[src/rtl/serial_adder.sv]
// Bit-serial adder: latches two WIDTH-bit operands plus carry-in, adds one bit per cycle LSB first.
// Optional macro SERIAL_ADDER_OVF_EN adds a two's-complement overflow output.
module serial_adder #(
    parameter int WIDTH = 8
) (
    input  logic             clk,
    input  logic             rst_n,
    input  logic             start,
    input  logic [WIDTH-1:0] a_in,
    input  logic [WIDTH-1:0] b_in,
    input  logic             c_in,
    output logic             busy,
    output logic             done,
    output logic [WIDTH-1:0] sum,
    output logic             c_out
`ifdef SERIAL_ADDER_OVF_EN
    ,
    output logic             overflow
`endif
);

    localparam int CW = $clog2(WIDTH);

    localparam logic [1:0] IDLE = 2'd0;
    localparam logic [1:0] ADD  = 2'd1;
    localparam logic [1:0] DONE = 2'd2;

    logic [1:0]       state;
    logic [WIDTH-1:0] a_sh;
    logic [WIDTH-1:0] b_sh;
    logic [WIDTH-2:0] s_sh;
    logic             carry;
    logic [CW-1:0]    cnt;

    logic             s_bit;
    logic             c_next;
    logic             last_bit;
    logic [WIDTH-1:0] s_full;

    // Full-adder bit and the partial sum with the new bit shifted in at the MSB
    always_comb begin
        s_bit    = a_sh[0] ^ b_sh[0] ^ carry;
        c_next   = (a_sh[0] & b_sh[0]) | (a_sh[0] & carry) | (b_sh[0] & carry);
        s_full   = {s_bit, s_sh};
        last_bit = (cnt == CW'(WIDTH - 1));
    end

    assign busy = (state == ADD);
    assign done = (state == DONE);

    // Control sequence: IDLE -> ADD for WIDTH cycles -> DONE for one cycle -> IDLE
    always_ff @(posedge clk) begin
        if (!rst_n) begin
            state <= IDLE;
        end else begin
            case (state)
                IDLE:    if (start) state <= ADD;
                ADD:     if (last_bit) state <= DONE;
                DONE:    state <= IDLE;
                default: state <= IDLE;
            endcase
        end
    end

    // Operand shift registers, running carry, bit counter and result transfer
    always_ff @(posedge clk) begin
        if (!rst_n) begin
            a_sh  <= '0;
            b_sh  <= '0;
            s_sh  <= '0;
            carry <= 1'b0;
            cnt   <= '0;
            sum   <= '0;
            c_out <= 1'b0;
`ifdef SERIAL_ADDER_OVF_EN
            overflow <= 1'b0;
`endif
        end else begin
            case (state)
                IDLE: begin
                    if (start) begin
                        a_sh  <= a_in;
                        b_sh  <= b_in;
                        carry <= c_in;
                        s_sh  <= '0;
                        cnt   <= '0;
                    end
                end
                ADD: begin
                    a_sh  <= a_sh >> 1;
                    b_sh  <= b_sh >> 1;
                    carry <= c_next;
                    s_sh  <= s_full[WIDTH-1:1];
                    cnt   <= cnt + CW'(1);
                    if (last_bit) begin
                        sum   <= s_full;
                        c_out <= c_next;
`ifdef SERIAL_ADDER_OVF_EN
                        // carry holds the carry into the MSB on the last bit
                        overflow <= carry ^ c_next;
`endif
                    end
                end
                default: ;
            endcase
        end
    end

endmodule

[config.mk]
export PLATFORM = ihp-sg13g2
export DESIGN_NAME = serial_adder
export DESIGN_NICKNAME = d
export VERILOG_FILES = /design/src/rtl/serial_adder.sv
export SDC_FILE = /design/constraint.sdc
export NUM_CORES = 1
export LEC_CHECK = 0
export BUFFER_PORTS_ARGS = -buffer_cell sg13g2_buf_2
export CAP_MARGIN = 20
export CORE_MARGIN = 24
export CORE_UTILIZATION = 50
export CTS_CLUSTER_SIZE = 8
export DETAILED_ROUTE_END_ITERATION = 6
export PLACE_DENSITY = 0.74
export SLEW_MARGIN = 25
export SYNTH_ARGS = -nofsm -noshare
export SYNTH_HDL_FRONTEND = slang
export SYNTH_SLANG_ARGS = --single-unit
[constraint.sdc]
create_clock -name clk -period 1.5 [get_ports clk]
set_clock_uncertainty 0.2 [all_clocks]
set_input_delay 0.225 -clock clk [delete_from_list [all_inputs] [get_ports clk]]
set_output_delay 0.225 -clock clk [all_outputs]
set_load 0.02 [all_outputs]
[ihp-sg13g2_excerpts/config.mk]
# From ihp-sg13g2/config.mk (excerpt)
# A value set with ?= is a default, which the design's own settings replace.
export DONT_USE_CELLS += \
sg13g2_lgcp_1 \
sg13g2_sighold \
sg13g2_slgcp_1 \
sg13g2_dfrbp_2
export IO_PLACER_V ?= Metal2
export IO_PLACER_H ?= Metal3
export MIN_ROUTING_LAYER    ?= Metal2
export MAX_ROUTING_LAYER    ?= Metal5
[ihp-sg13g2_excerpts/tech.lef]
# From ihp-sg13g2/lef/sg13g2_tech.lef (excerpt)
LAYER Metal1
  TYPE ROUTING ;
  DIRECTION HORIZONTAL ;
  PITCH 0.42 ;
  WIDTH 0.16 ;
END Metal1
LAYER Metal2
  TYPE ROUTING ;
  DIRECTION VERTICAL ;
  PITCH 0.48 ;
  WIDTH 0.20 ;
END Metal2
LAYER Metal3
  TYPE ROUTING ;
  DIRECTION HORIZONTAL ;
  PITCH 0.42 ;
  WIDTH 0.20 ;
END Metal3
LAYER Metal4
  TYPE ROUTING ;
  DIRECTION VERTICAL ;
  PITCH 0.48 ;
  WIDTH 0.20 ;
END Metal4
LAYER Metal5
  TYPE ROUTING ;
  DIRECTION HORIZONTAL ;
  PITCH 0.42 ;
  WIDTH 0.20 ;
END Metal5
# From ihp-sg13g2/lef/sg13g2_stdcell.lef (excerpt)
SITE CoreSite
  CLASS CORE ;
  SIZE 0.48 BY 3.78 ;
END CoreSite
[ihp-sg13g2_excerpts/setRC.tcl]
# From ihp-sg13g2/setRC.tcl (excerpt)
# kohm/um and pF/um, for estimates until the routed wires are extracted.
set_layer_rc -layer Metal2 -resistance 2.53519E-03 -capacitance 1.69121E-04
set_layer_rc -layer Metal3 -resistance 1.54329E-03 -capacitance 1.82832E-04
set_layer_rc -layer Metal4 -resistance 6.31424E-04 -capacitance 1.66454E-04
set_layer_rc -layer Metal5 -resistance 6.84051E-04 -capacitance 8.57431E-05
set_wire_rc -signal -resistance 2.07259E-03 -capacitance 1.73072E-04
set_wire_rc -clock -resistance 2.48603E-03 -capacitance 1.44812E-04
[ihp-sg13g2_excerpts/cells.lib]
/* An excerpt, not the whole library; the values are those that the flow read. It holds, for a
   selection of cell families, the type with the most instances after synthesis of run 1. Some cells
   of the worst setup path after synthesis of run 1 are included. Some of that path's arcs have
   their delay table, in full. The other tables are samples, cut to their first index points. Other
   cells, attributes and tables are omitted. */
/* ihp-sg13g2/lib/sg13g2_stdcell_typ_1p20V_25C.lib */
library (sg13g2_stdcell_typ_1p20V_25C) {
  delay_model : table_lookup;
  capacitive_load_unit (1,pf);
  leakage_power_unit : "1pW";
  time_unit : "1ns";
  voltage_unit : "1V";
  nom_temperature : 25;
  nom_voltage : 1.2;
  operating_conditions (sg13g2_stdcell_typ_1p20V_25C) {
    process : 1;
    temperature : 25;
    voltage : 1.2;
  }
  lu_table_template (TIMING_DELAY_7x7ds1) {
    variable_1 : input_net_transition;
    variable_2 : total_output_net_capacitance;
  }
  power_lut_template (passive_POWER_7x1ds1) {
    variable_1 : input_transition_time;
  }
  cell (sg13g2_a22oi_1) {
    area : 10.8486;
    cell_leakage_power : 138.865;
    pin (Y) {
      direction : "output";
      function : "!((A1*A2)+(B1*B2))";
    }
    pin (A1) {
      direction : "input";
      capacitance : 0.00310361;
    }
    pin (A2) {
      direction : "input";
      capacitance : 0.00309569;
    }
    pin (B1) {
      direction : "input";
      capacitance : 0.00303787;
    }
    pin (B2) {
      direction : "input";
      capacitance : 0.00301539;
    }
  }
  cell (sg13g2_and2_1) {
    area : 9.072;
    cell_leakage_power : 137.61;
    pin (X) {
      direction : "output";
      function : "(A*B)";
      timing () {
        related_pin : "B";
        timing_sense : positive_unate;
        timing_type : combinational;
        cell_fall (TIMING_DELAY_7x7ds1) {
          index_1 ("0.0186, 0.0966, 0.174, 0.3294, 0.6408, 1.263, 2.5074");
          index_2 ("0.001, 0.0234, 0.039, 0.0648, 0.108, 0.18, 0.3");
          values ( \
            "0.0614448, 0.117965, 0.153018, 0.210706, 0.306659, 0.466508, 0.732921", \
            "0.0973659, 0.155017, 0.190214, 0.247848, 0.344, 0.503835, 0.770086", \
            "0.120862, 0.179861, 0.215178, 0.272913, 0.36892, 0.528953, 0.795142", \
            "0.154212, 0.216689, 0.252002, 0.309939, 0.406068, 0.566132, 0.832455", \
            "0.199945, 0.269128, 0.304506, 0.362277, 0.458214, 0.618285, 0.88465", \
            "0.256306, 0.336777, 0.373573, 0.431159, 0.526749, 0.68673, 0.952606", \
            "0.325908, 0.424188, 0.463893, 0.524454, 0.62005, 0.77953, 1.04597" \
          );
        }
      }
    }
    pin (A) {
      direction : "input";
      capacitance : 0.00254256;
    }
    pin (B) {
      direction : "input";
      capacitance : 0.00253612;
    }
  }
  cell (sg13g2_buf_8) {
    area : 23.5872;
    pin (X) {
      direction : "output";
      function : "A";
      timing () {
        related_pin : "A";
        timing_sense : positive_unate;
        timing_type : combinational;
        cell_rise (TIMING_DELAY_7x7ds1) {
          index_1 ("0.0186, 0.0966, 0.174, 0.3294, 0.6408, 1.263, 2.5074");
          index_2 ("0.001, 0.1872, 0.312, 0.5184, 0.864, 1.44, 2.4");
          values ( \
            "0.0558704, 0.128711, 0.172578, 0.244419, 0.365035, 0.565099, 0.898737", \
            "0.0936785, 0.167695, 0.211413, 0.283443, 0.403843, 0.604508, 0.938082", \
            "0.118276, 0.194256, 0.23788, 0.309986, 0.430223, 0.630608, 0.964049", \
            "0.153844, 0.234287, 0.277558, 0.348997, 0.468887, 0.668695, 1.00243", \
            "0.202884, 0.292883, 0.335451, 0.406911, 0.526009, 0.725633, 1.05896", \
            "0.269509, 0.377137, 0.419155, 0.489546, 0.608051, 0.806617, 1.13888", \
            "0.359444, 0.487487, 0.536873, 0.606497, 0.725066, 0.923544, 1.25452" \
          );
        }
      }
    }
    pin (A) {
      direction : "input";
      capacitance : 0.00856578;
    }
  }
  cell (sg13g2_dfrbpq_1) {
    area : 48.9888;
    cell_leakage_power : 510.516;
    pin (Q) {
      direction : "output";
      function : "IQ";
    }
    pin (CLK) {
      direction : "input";
      capacitance : 0.00276968;
      internal_power () {
        rise_power (passive_POWER_7x1ds1) {
          index_1 ("0.0186, 0.0966, 0.174");
          values ( \
            "0.0110468, 0.0106605, 0.0106869" \
          );
        }
      }
    }
    pin (D) {
      direction : "input";
      capacitance : 0.00141962;
    }
    pin (RESET_B) {
      direction : "input";
      capacitance : 0.00508666;
    }
    ff (IQ,IQN) {
      clear : "RESET_B'";
      clocked_on : "CLK";
      next_state : "D";
    }
  }
  cell (sg13g2_mux2_1) {
    area : 18.144;
    cell_leakage_power : 246.339;
    pin (X) {
      direction : "output";
      function : "(!S*A0)+(S*A1)";
    }
    pin (A0) {
      direction : "input";
      capacitance : 0.00278055;
    }
    pin (A1) {
      direction : "input";
      capacitance : 0.00288461;
    }
    pin (S) {
      direction : "input";
      capacitance : 0.00505031;
    }
  }
  cell (sg13g2_nor2_2) {
    area : 10.8864;
    pin (Y) {
      direction : "output";
      function : "!(A+B)";
      timing () {
        related_pin : "B";
        timing_sense : negative_unate;
        timing_type : combinational;
        cell_rise (TIMING_DELAY_7x7ds1) {
          index_1 ("0.0186, 0.0966, 0.174, 0.3294, 0.6408, 1.263, 2.5074");
          index_2 ("0.001, 0.0234, 0.039, 0.0648, 0.108, 0.18, 0.3");
          values ( \
            "0.0310609, 0.0993172, 0.144975, 0.219761, 0.344584, 0.552478, 0.899323", \
            "0.0515849, 0.133242, 0.179925, 0.255235, 0.380412, 0.588677, 0.935714", \
            "0.062146, 0.161613, 0.212425, 0.289809, 0.415365, 0.623506, 0.970105", \
            "0.0767924, 0.204997, 0.266687, 0.354271, 0.486423, 0.696637, 1.04305", \
            "0.0960221, 0.26652, 0.346924, 0.456857, 0.612191, 0.839146, 1.19266", \
            "0.121341, 0.34647, 0.454533, 0.599503, 0.797765, 1.07213, 1.46405", \
            "0.153764, 0.45101, 0.594452, 0.790402, 1.05603, 1.41106, 1.90204" \
          );
        }
      }
    }
    pin (A) {
      direction : "input";
      capacitance : 0.00580332;
    }
    pin (B) {
      direction : "input";
      capacitance : 0.00560432;
    }
  }
}
# Word-level counts from Yosys, hierarchy flattened
# Cells that the tools add are included.
# op_classes
addsub,1
multipliers,0
div,0
order_cmp,0
n_eq_ne,5
shifts,0
mux,13
n_bitwise,7
n_reduce_logical,5
# op_table
op,count
8-bit case mux with 2 select lines,2
8-bit two-way mux,2
7-bit case mux with 2 select lines,1
7-bit two-way mux,1
3-bit case mux with 2 select lines,1
2-bit AND reduction,3
2-bit two-way mux,2
2-bit case mux with 2 select lines,1
"3-bit by 1-bit adder with 3-bit output, second input constant",1
1-bit AND,3
"3-bit equality test, second input constant",1
3-bit two-way mux,1
"2-bit by 1-bit equality test with 1-bit output, second input constant",1
"2-bit equality test, second input constant",1
2-bit zero test,1
"2-bit by 1-bit != test with 1-bit output, second input constant",1
"2-bit != test, second input constant",1
1-bit OR,2
1-bit case mux with 2 select lines,1
2-bit nonzero test,1
1-bit bitwise XOR,2
1-bit two-way mux,1
# word_totals
reg_bits,38
latch_bits,0
ramBits,0
romBits,0
inputBits,20
out_inout_bits,11
wordCells,39
memories,0

# Logic depth before layout (Yosys ltp)
# Gate-level depths: netlist of run 1.
# depth
depth_word,4
depth_mapped,8
mapped_depth_nobuf,5

# Least setup slack after synthesis of run 1
# OpenSTA, ideal clock, no wires.
# synth_path
path_type,reg-to-reg
start,reg state[0]
end,reg c_out
setup_time_ns,0.117
t_arrival_ns,0.827
required_ns,1.183
slack_ns,0.355
stages_incl_launch_ff,7
n_path_buf,2
period_less_slack_ns,1.145
cell_sequence,dfrbpq_1 buf_8 nand4_1 nor2_2 buf_8 mux2_1 and2_1
# synth_via
elab_chain_len,2
# synth_lines
item,line,text
from (decl),28,logic [1:0] state;
from (signal assigned),54,state <= IDLE;
from (signal assigned),57,IDLE: if (start) state <= ADD;
from (signal assigned),58,ADD: if (last_bit) state <= DONE;
2-bit by 1-bit equality test with 1-bit output,79,case (state)
2-bit AND reduction (no line),-,
to (signal assigned),97,c_out <= c_next;
to (decl),15,output logic c_out
# No other way between the ends.
# A chain may end at the register's enable or synchronous reset.

# Final worst setup path of run 1
# layout_path
start,reg state[1]
end,out busy
# layout_via
elab_chain_len,1
# layout_lines
item,line,text
2-bit by 1-bit equality test with 1-bit output,48,assign busy = (state == ADD);
to (decl),12,"output logic busy,"
# No other way between the ends.

# Use of the excerpt's cells after synthesis of run 1
# synth_cell_usage
cell,count,total_area_um2
dfrbpq_1,38,1861.6
mux2_1,37,671.3
and2_1,27,244.9
a22oi_1,11,119.3
buf_8,4,94.3
nor2_2,3,32.7
types not in the excerpt (20),47,451.8
total,167,3476.0

# Cell delays on the worst setup path before layout of run 1
# OpenSTA, ideal clock, no wires.
# synth_path_start
path_type,reg-to-reg
launch_clock_arrival_ns,0.0000
# synth_arcs
cell,arc,edge_in_out,in_slew_ns,fanout,load_cap_pF,cell_delay_ns,t_out_ns
dfrbpq_1,CLK -> Q,rise -> rise,0.0000,1,0.0087,0.1698,0.1698
buf_8,A -> X,rise -> rise,0.0467,9,0.0329,0.0821,0.2518
nand4_1,C -> Y,rise -> fall,0.0310,2,0.0079,0.1385,0.3904
nor2_2,B -> Y,fall -> rise,0.1294,2,0.0138,0.1070,0.4974
buf_8,A -> X,rise -> rise,0.0912,10,0.0448,0.1085,0.6058
mux2_1,S -> X,rise -> fall,0.0385,1,0.0025,0.1515,0.7573
and2_1,B -> X,fall -> fall,0.0349,1,0.0014,0.0700,0.8274
# synth_path_end
t_arrival_ns,0.8274
required_ns,1.1828
slack_ns,0.3555

==> results.yml, run 1 <==
setup_path:
  cp_max_fo: 6
  worstReg2RegStart: "state[0]"
  r2r_slack_ns: 0.15
  worstSetupEndpointType: "output pin"
  reg2regPathDepth: 6
  reg2reg_to: "b_sh[6]"
  worstSetupPathType: "reg2out"
  cp.arrival_ns: 0.95
  crit_path_start_kind: "flop"
  required_ns: 1.07
sta:
  setup_slack_ns: 0.1288
  slew_headroom: 0.9112
  drv_slew: 0
  setup_viol: 0
  clock.fmax_ghz: 0.7293
  finalCriticalPeriod_ns: 1.371
  fin_tns_setup_ns: 0
  finalHoldViolations: 0
  rsz0062_at_grt: "no"
  worstMarginPinSlew_ns: 0.2226
  finalCritPeriodShare: 0.9141
  drv_fanout: 0
cts:
  cts_num_sinks: 38
  cts_tree: "done"
  htreeDepth: 3
  cts_resized: 0
  cts.reportedPaths.clkPinSlew_ns: 0.04
  cts_setup_buffers: 0
  insertion_delay_ns: 0.22
  clk_path_buf_depth: 2
  cts_made_buffers: 9
  cts_root_buffer: "buf_4"
routing:
  drc: 0
  drt_first_pass_iters: 5
  postRouteAntennaNets: 0
  drt_wl_total_um: 5244
  via_count: 1257
  viasPerCell: 5.008
  drtIter0Drc: 75
  wl_per_cell_um: 20.89
placement:
  pre_cts_slack_ns: 0.1634
  port_buffers: 30
  hpwl_um: 4171
  gp_congestion: 0.5025
min_path:
  hp-class: "in2reg"
  hold_end: "carry"
  min_from: "c_in"
  min_path_cells: 4
power_and_ir_drop:
  power.switching_mw: 0.3123
  peakVddDrop_uv: 4999
  p_sw_frac: 0.1525
  seqPwrFrac: 0.699
  internal_power_mw: 1.735
  pwr-share-clk: 0.218
  p_leak_nw: 171.3
  p_comb_frac: 0.084
  p_per_area_nw_per_um2: 496.2
floorplan:
  io_pins: 31
  die_w_um: 131.4
  die_area_um2: 17260
  tapCellCount: 0
  fp-row-count: 21
  core_area_um2: 6592
  die_h_um: 131.4
  start_util: 0.5274
layout:
  syn2layout_area_growth_pct: 18.68
  n_antenna_cell: 0
  final_util: 0.6259
  final_layout_size_suffix_gt1_frac: 0.1833
  nets: 271
outcome:
  outcome: "completed"
global_route:
  grt_usage: 0.04333
  overflow: 0
  grt_pass1_wl_um: 8265
  grt_pass1_vias: 1401
  grt_max_degree: 9
  grt_antenna_before_repair: 0
synthesis:
  synthesis.instances: 167
  avgSynthCellArea_um2: 20.82
  syn_area_um2: 3476
  synth_ff_type: "dfrbpq_1"
  yosys.area.top_type: "dfrbpq_1"
  yosysWarnings: 1
  ys_seq_elements: 38
  synth_area_leaders: "dfrbpq_1 54%, mux2_1 19%, and2_1 7.0%"
  synth_cell_types: 26
  netlist.area_leader.share: 0.5356
  synthTopCellsByCount: "38 x dfrbpq_1, 37 x mux2_1, 27 x and2_1"
  yosysMostFrequentCell: "dfrbpq_1"
  ys_seq_area_frac: 0.5356
run:
  maxCapViolCount: 0
[per-layer routing]
layer / wire length (µm) / track usage / up-vias
Metal3: 2299 / 0.06958 / 10
Metal1: - / - / 733
Metal5: 0 / 0 / -
Metal4: 36 / 0 / 0
Metal2: 2908 / 0.1081 / 514
[through the flow]
step / total power [mW] / cell area (µm²) / cells / hold slack, ns
final: 2.047 / 4126 / 251 / 0.09951
after global routing: 2.121 / 4126 / 251 / 0.09467
after CTS: 2.064 / 4126 / 251 / 0.09081
after detailed placement: 1.616 / 3968 / 239 / 0.09879
after global placement: 1.614 / 3968 / 239 / 0.09034
after floorplan: 1.581 / 3745 / 204 / 0.08233
[state kept, by name, summed over array words and instances, names as in the netlist]
name and cells:
state 2, s_sh 7, c_out 1, b_sh 8, carry 1, cnt 3
sum 8, a_sh 8
[final cells by class]
class,instances,area [µm²]
Fill cell,359,2466
Sequential cell,38,1862
Multi-Input combinational cell,115,1428
Timing Repair Buffer,47,406.4
Tie cell,38,275.8
Clock buffer,9,130.6
Inverter,2,12.70
Clock inverter,2,10.89
[power groups by stage]
| stage | Combinational, mW | Sequential (mW) | Clock (mW) |
|---|---|---|---|
| after floorplan | 0.140 | 1.44 | 0 |
| after global placement | 0.167 | 1.45 | 0 |
| after detailed placement | 0.169 | 1.45 | 0 |
| after CTS | 0.172 | 1.43 | 0.461 |
| after global routing | 0.189 | 1.43 | 0.499 |
| final | 0.171 | 1.43 | 0.445 |
[kinds of logic after synthesis]
group                     after synthesis  synth area share
other                                   1          0.002088
buffers and inverters                  13           0.05168
muxes                                  38            0.1989
AOI/OAI and AO/OA                      17           0.04999
and+or+nand+nor                        58            0.1535
DFF                                    38            0.5356
xor gates and xnor gates                2          0.008352
[worst max-delay path by stage]
stage	endpoint	slack [ns]	depth (start not counted)	startpoint
finish	busy	0.13	4	state[1]
global route	busy	0.006	4	state[1]
CTS	busy	0.09	4	state[1]
detailed placement	b_sh[4]	0.16	6	state[0]
global placement	a_sh[4]	0.21	6	state[0]
floorplan	c_out	0.36	6	state[0]
[worst max-delay path, stage by stage, from the launching register on]
cell	delay, ns
dfrbpq_1	0.22
nand2b_2	0.17
inv_2	0.10
buf_1	0.12
buf_2	0.12
[placed cells by master (no fill, tap or decap), drive strengths merged]
master / instances
or2: 1
mux2: 38
nand3b: 2
and2: 27
nor2: 8
nand2: 4
a21oi: 2
buf: 55
o21ai: 4
a22oi: 11
nor2b: 11
inv: 4
nand3: 1
nand4: 1
dfrbpq: 38
dlygate4sd3: 1
nand2b: 1
nor3: 1
tiehi: 38
and3: 1
xnor2: 2
[what timing repair did]
item                                   CTS  global route
hold buffers                             1             0
endpoints found under the hold margin    2             0
setup endpoints to repair                0             0
No activity file was read; power rests on OpenSTA's default activity.
==> run 2: changes to the inputs <==
--- a/config.mk
+++ b/config.mk
@@ -8,10 +8,10 @@
 export BUFFER_PORTS_ARGS = -buffer_cell sg13g2_buf_2
 export CAP_MARGIN = 20
 export CORE_MARGIN = 24
-export CORE_UTILIZATION = 50
+export CORE_UTILIZATION = 45
 export CTS_CLUSTER_SIZE = 8
 export DETAILED_ROUTE_END_ITERATION = 6
-export PLACE_DENSITY = 0.74
+export PLACE_DENSITY = 0.68
 export SLEW_MARGIN = 25
 export SYNTH_ARGS = -nofsm -noshare
 export SYNTH_HDL_FRONTEND = slang
==> results.yml, run 2 (synthesis results as in run 1) <==
power_and_ir_drop:
  seqPwrFrac: 0.699
  peakVddDrop_uv: 2834
  p_sw_frac: 0.1525
  power.switching_mw: 0.3124
  p_per_area_nw_per_um2: 496.6
  internal_power_mw: 1.735
  p_leak_nw: 216.1
  p_comb_frac: 0.083
  pwr-share-clk: 0.218
sta:
  drv_slew: 0
  finalCritPeriodShare: 0.8898
  rsz0062_at_grt: "no"
  slew_headroom: 0.9300
  clock.fmax_ghz: 0.7492
  finalHoldViolations: 0
  drv_fanout: 0
  timing.hold.ws_ns: 0.09441
  finalCriticalPeriod_ns: 1.335
  fin_tns_setup_ns: 0
  setup_viol: 0
  worstMarginPinSlew_ns: 0.1754
global_route:
  grt_usage: 0.04262
  grt_pass1_vias: 1349
  grt_max_degree: 9
  grt_antenna_before_repair: 0
  grt_pass1_wl_um: 8344
  overflow: 0
setup_path:
  required_ns: 1.07
  worstSetupPathType: "reg2out"
  crit_path_start_kind: "flop"
  cp.arrival_ns: 0.91
  cp_max_fo: 7
  worstSetupEndpointType: "output pin"
outcome:
  outcome: "completed"
cts:
  cts_setup_buffers: 0
  cts_num_sinks: 38
  cts_made_buffers: 9
  htreeDepth: 3
  cts.reportedPaths.clkPinSlew_ns: 0.04
  cts_hold_buf: 1
  clk_path_buf_depth: 2
  cts_root_buffer: "buf_4"
  cts_tree: "done"
  cts_resized: 0
  insertion_delay_ns: 0.22
run:
  maxCapViolCount: 0
min_path:
  hp-class: "in2reg"
layout:
  regArea_um2: 1862
  fillCellCount: 411
  nets: 270
  final_layout_size_suffix_gt1_frac: 0.1960
  n_antenna_cell: 0
  syn2layout_area_growth_pct: 18.63
  multi_input_area_um2: 1428
  final_cell_mix: "38 x dfrbpq_1, 38 x tiehi, 37 x mux2_1"
  final_util: 0.5646
  largestRegisters: "a_sh: 8 flops, b_sh: 8 flops, sum: 8 flops"
routing:
  viasPerCell: 4.948
  via_count: 1237
  drt_wl_total_um: 5241
  wl_per_cell_um: 20.96
  postRouteAntennaNets: 0
  drtIter0Drc: 41
  drt_first_pass_iters: 3
  drc: 0
floorplan:
  fp-row-count: 22
  die_area_um2: 18470
  start_util: 0.4759
  tapCellCount: 0
  die_w_um: 135.9
  die_h_um: 135.9
  io_pins: 31
  core_area_um2: 7305
placement:
  gp_congestion: 0.4703
  hpwl_um: 4065
  port_buffers: 30
## run 2: per-stage QoR
stage / std cells / area (µm²) / power [mW] / setup WS [ns]
after floorplan: 204 / 3745 / 1.581 / 0.3555
after global placement: 238 / 3966 / 1.614 / 0.2228
after detailed placement: 238 / 3966 / 1.615 / 0.1586
after CTS: 250 / 4124 / 2.068 / 0.1395
after global routing: 250 / 4124 / 2.132 / 0.04151
final: 250 / 4124 / 2.048 / 0.1652
## run 2: cell type report
class                           count  area share
Clock inverter                      2    0.002640
Tie cell                           38     0.06687
Inverter                            2    0.003080
Sequential cell                    38      0.4514
Timing Repair Buffer               46     0.09811
Clock buffer                        9     0.03168
Multi-Input combinational cell    115      0.3462
## run 2: critical path, cell delays in order (launching register included)
cell	delay [ns]
dfrbpq_1	0.24
nand2b_2	0.20
inv_2	0.12
buf_2	0.13
## run 2: worst paths after layout
kind | from | end | slack (ns) | depth (start not counted)
setup / recovery | state[1] | busy | 0.17 | 3
setup reg to reg | state[0] | c_out | 0.18 | 5
hold / removal | b_in[7] | b_sh[7] | 0.09 | 4
hold reg to reg | sum[7] | sum[7] | 0.10 | 2
## run 2: metal layers
| layer | share of wire | track usage | wire length, µm |
|---|---|---|---|
| Metal4 | 0.0065 | 0 | 34 |
| Metal3 | 0.45 | 0.06771 | 2367 |
| Metal2 | 0.54 | 0.1074 | 2840 |
| Metal5 | 0 | 0 | 0 |
## run 2: power by group through the flow
| stage | logic [mW] | clock network, mW | registers [mW] |
|---|---|---|---|
| finish | 0.170 | 0.447 | 1.43 |
| global route | 0.188 | 0.510 | 1.43 |
| CTS | 0.170 | 0.466 | 1.43 |
| detailed placement | 0.167 | 0 | 1.45 |
| global placement | 0.168 | 0 | 1.45 |
| floorplan | 0.140 | 0 | 1.44 |
==> run 3: changes to the inputs <==
--- a/config.mk
+++ b/config.mk
@@ -8,10 +8,10 @@
 export BUFFER_PORTS_ARGS = -buffer_cell sg13g2_buf_2
 export CAP_MARGIN = 20
 export CORE_MARGIN = 24
-export CORE_UTILIZATION = 45
+export CORE_UTILIZATION = 56
 export CTS_CLUSTER_SIZE = 8
 export DETAILED_ROUTE_END_ITERATION = 6
-export PLACE_DENSITY = 0.68
+export PLACE_DENSITY = 0.82
 export SLEW_MARGIN = 25
 export SYNTH_ARGS = -nofsm -noshare
 export SYNTH_HDL_FRONTEND = slang
==> results.yml, run 3 (synthesis results as in run 1) <==
outcome:
  outcome: "completed"
routing:
  drtIter0Drc: 64
  drt_first_pass_iters: 4
  via_count: 1281
  wl_metal4_um: 117
  viasPerCell: 5.124
  drt_wl_total_um: 5439
  wl_metal3_um: 2284
  routedLengthmetal2_um: 3037
  wl_per_cell_um: 21.76
  postRouteAntennaNets: 0
  drc: 0
placement:
  post_dp_cell_area_um2: 3964
  hpwl_um: 4325
  port_buffers: 30
  gp_congestion: 0.4988
  pre_cts_slack_ns: 0.2211
power_and_ir_drop:
  pwr-share-clk: 0.218
  internal_power_mw: 1.736
  peakVddDrop_uv: 5253
  seqPwrFrac: 0.698
  p_leak_nw: 137.5
  total_power_mw: 2.052
  p_comb_frac: 0.084
  p_sw_frac: 0.1539
  p_per_area_nw_per_um2: 497.2
  power.switching_mw: 0.3159
layout:
  syn2layout_area_growth_pct: 18.74
  fin_area_um2: 4128
  n_antenna_cell: 0
  nets: 270
  final_layout_size_suffix_gt1_frac: 0.2040
  final_cell_mix: "38 x tiehi, 37 x mux2_1, 36 x dfrbpq_1"
  final_common_cell: "tiehi"
  largestRegisters: "a_sh: 8 flops, b_sh: 8 flops, sum: 8 flops"
setup_path:
  cp_max_fo: 8
  worst_path_max_delay_cell: "dfrbpq_2"
  worstSetupEndpointType: "output pin"
  worstSetupPathType: "reg2out"
  worstPathCellList: "buf_2 -> nand2b_2 -> buf_2 -> inv_2 -> buf_2"
  cp.arrival_ns: 0.98
  required_ns: 1.07
  cp_top_family: "buffers and inverters"
  crit_path_start_kind: "flop"
  crit_buf_inv: 4
  critPathMaxStageDelay_ns: 0.22
  crit_top_cell: "buf_2"
cts:
  cts_num_sinks: 38
  clk_path_buf_depth: 2
  cts.reportedPaths.clkPinSlew_ns: 0.04
  htreeDepth: 3
  cts_tree: "done"
  cts_made_buffers: 9
  cts_root_buffer: "buf_4"
  insertion_delay_ns: 0.23
min_path:
  hp-class: "in2reg"
floorplan:
  tapCellCount: 0
  die_h_um: 126.8
  fp-row-count: 20
  die_area_um2: 16080
  core_area_um2: 5951
  die_w_um: 126.8
  start_util: 0.5841
  io_pins: 31
sta:
  fin_tns_setup_ns: 0
  setup_viol: 0
  finalCritPeriodShare: 0.9345
  slew_headroom: 0.9311
  timing.hold.ws_ns: 0.09209
  finalCriticalPeriod_ns: 1.402
  rsz0062_at_grt: "no"
  drv_fanout: 0
  worstMarginPinSlew_ns: 0.1729
  finalHoldViolations: 0
  drv_slew: 0
  setup_slack_ns: 0.09825
  clock.fmax_ghz: 0.7134
global_route:
  overflow: 0
  grt_pass1_vias: 1410
  grt_pass1_wl_um: 8906
  grt_usage: 0.05136
  grt_antenna_before_repair: 0
  grt_max_degree: 9
run:
  maxCapViolCount: 0
==> run 3: area by class of cell <==
cell class	instances	area [µm²]
Sequential cell	38	1865
Timing Repair Buffer	46	404.6
Tie cell	38	275.8
Fill cell	283	1823
Clock buffer	9	130.6
Multi-Input combinational cell	115	1428
Clock inverter	2	10.89
Inverter	2	12.70
==> run 3: timing repair <==
action | in CTS | in global routing
hold buffers | 1 | 0
gates resized for setup | 0 | 3
setup buffers | 0 | 0
setup endpoints to repair | 0 | 1
hold endpoints to repair | 1 | 0
==> run 3: worst paths after layout <==
| kind | from | to | slack (ns) | cells past startpoint |
|---|---|---|---|---|
| max | state[0] | busy | 0.1 | 5 |
| min | a_in[7] | a_sh[7] | 0.09 | 4 |
| max reg2reg | cnt[0] | c_out | 0.23 | 5 |
| min reg2reg | sum[7] | sum[7] | 0.11 | 2 |
==> run 3: power by group through the flow <==
| stage | sequential [mW] | clock (mW) | combinational, mW |
|---|---|---|---|
| finish | 1.43 | 0.448 | 0.172 |
| CTS | 1.43 | 0.460 | 0.172 |
| global placement | 1.45 | 0 | 0.165 |
| floorplan | 1.44 | 0 | 0.140 |
| global route | 1.43 | 0.501 | 0.191 |
| detailed placement | 1.45 | 0 | 0.169 |
==> run 3: tightest hold or removal path: cells and delay by family <==
family	cells	cell delay (ns)
AO/OA/AOI/OAI	2	0.13
buffers and inverters	1	0.06
AND/OR/NAND/NOR	1	0.07
==> run 3: stage by stage <==
step,instances,util
floorplan,204,-
global placement,238,0.6662
detailed placement,238,0.6662
CTS,250,0.6927
global route,250,0.6936
finish,250,0.6936
==> run 3: metal layers <==
metal | track usage | vias up | part of all wire
Metal3 | 0.07772 | 21 | 0.42
Metal2 | 0.1339 | 533 | 0.56
Metal1 | - | 727 | -
Metal4 | 0.0005874 | 0 | 0.022
Metal5 | 0 | - | 0
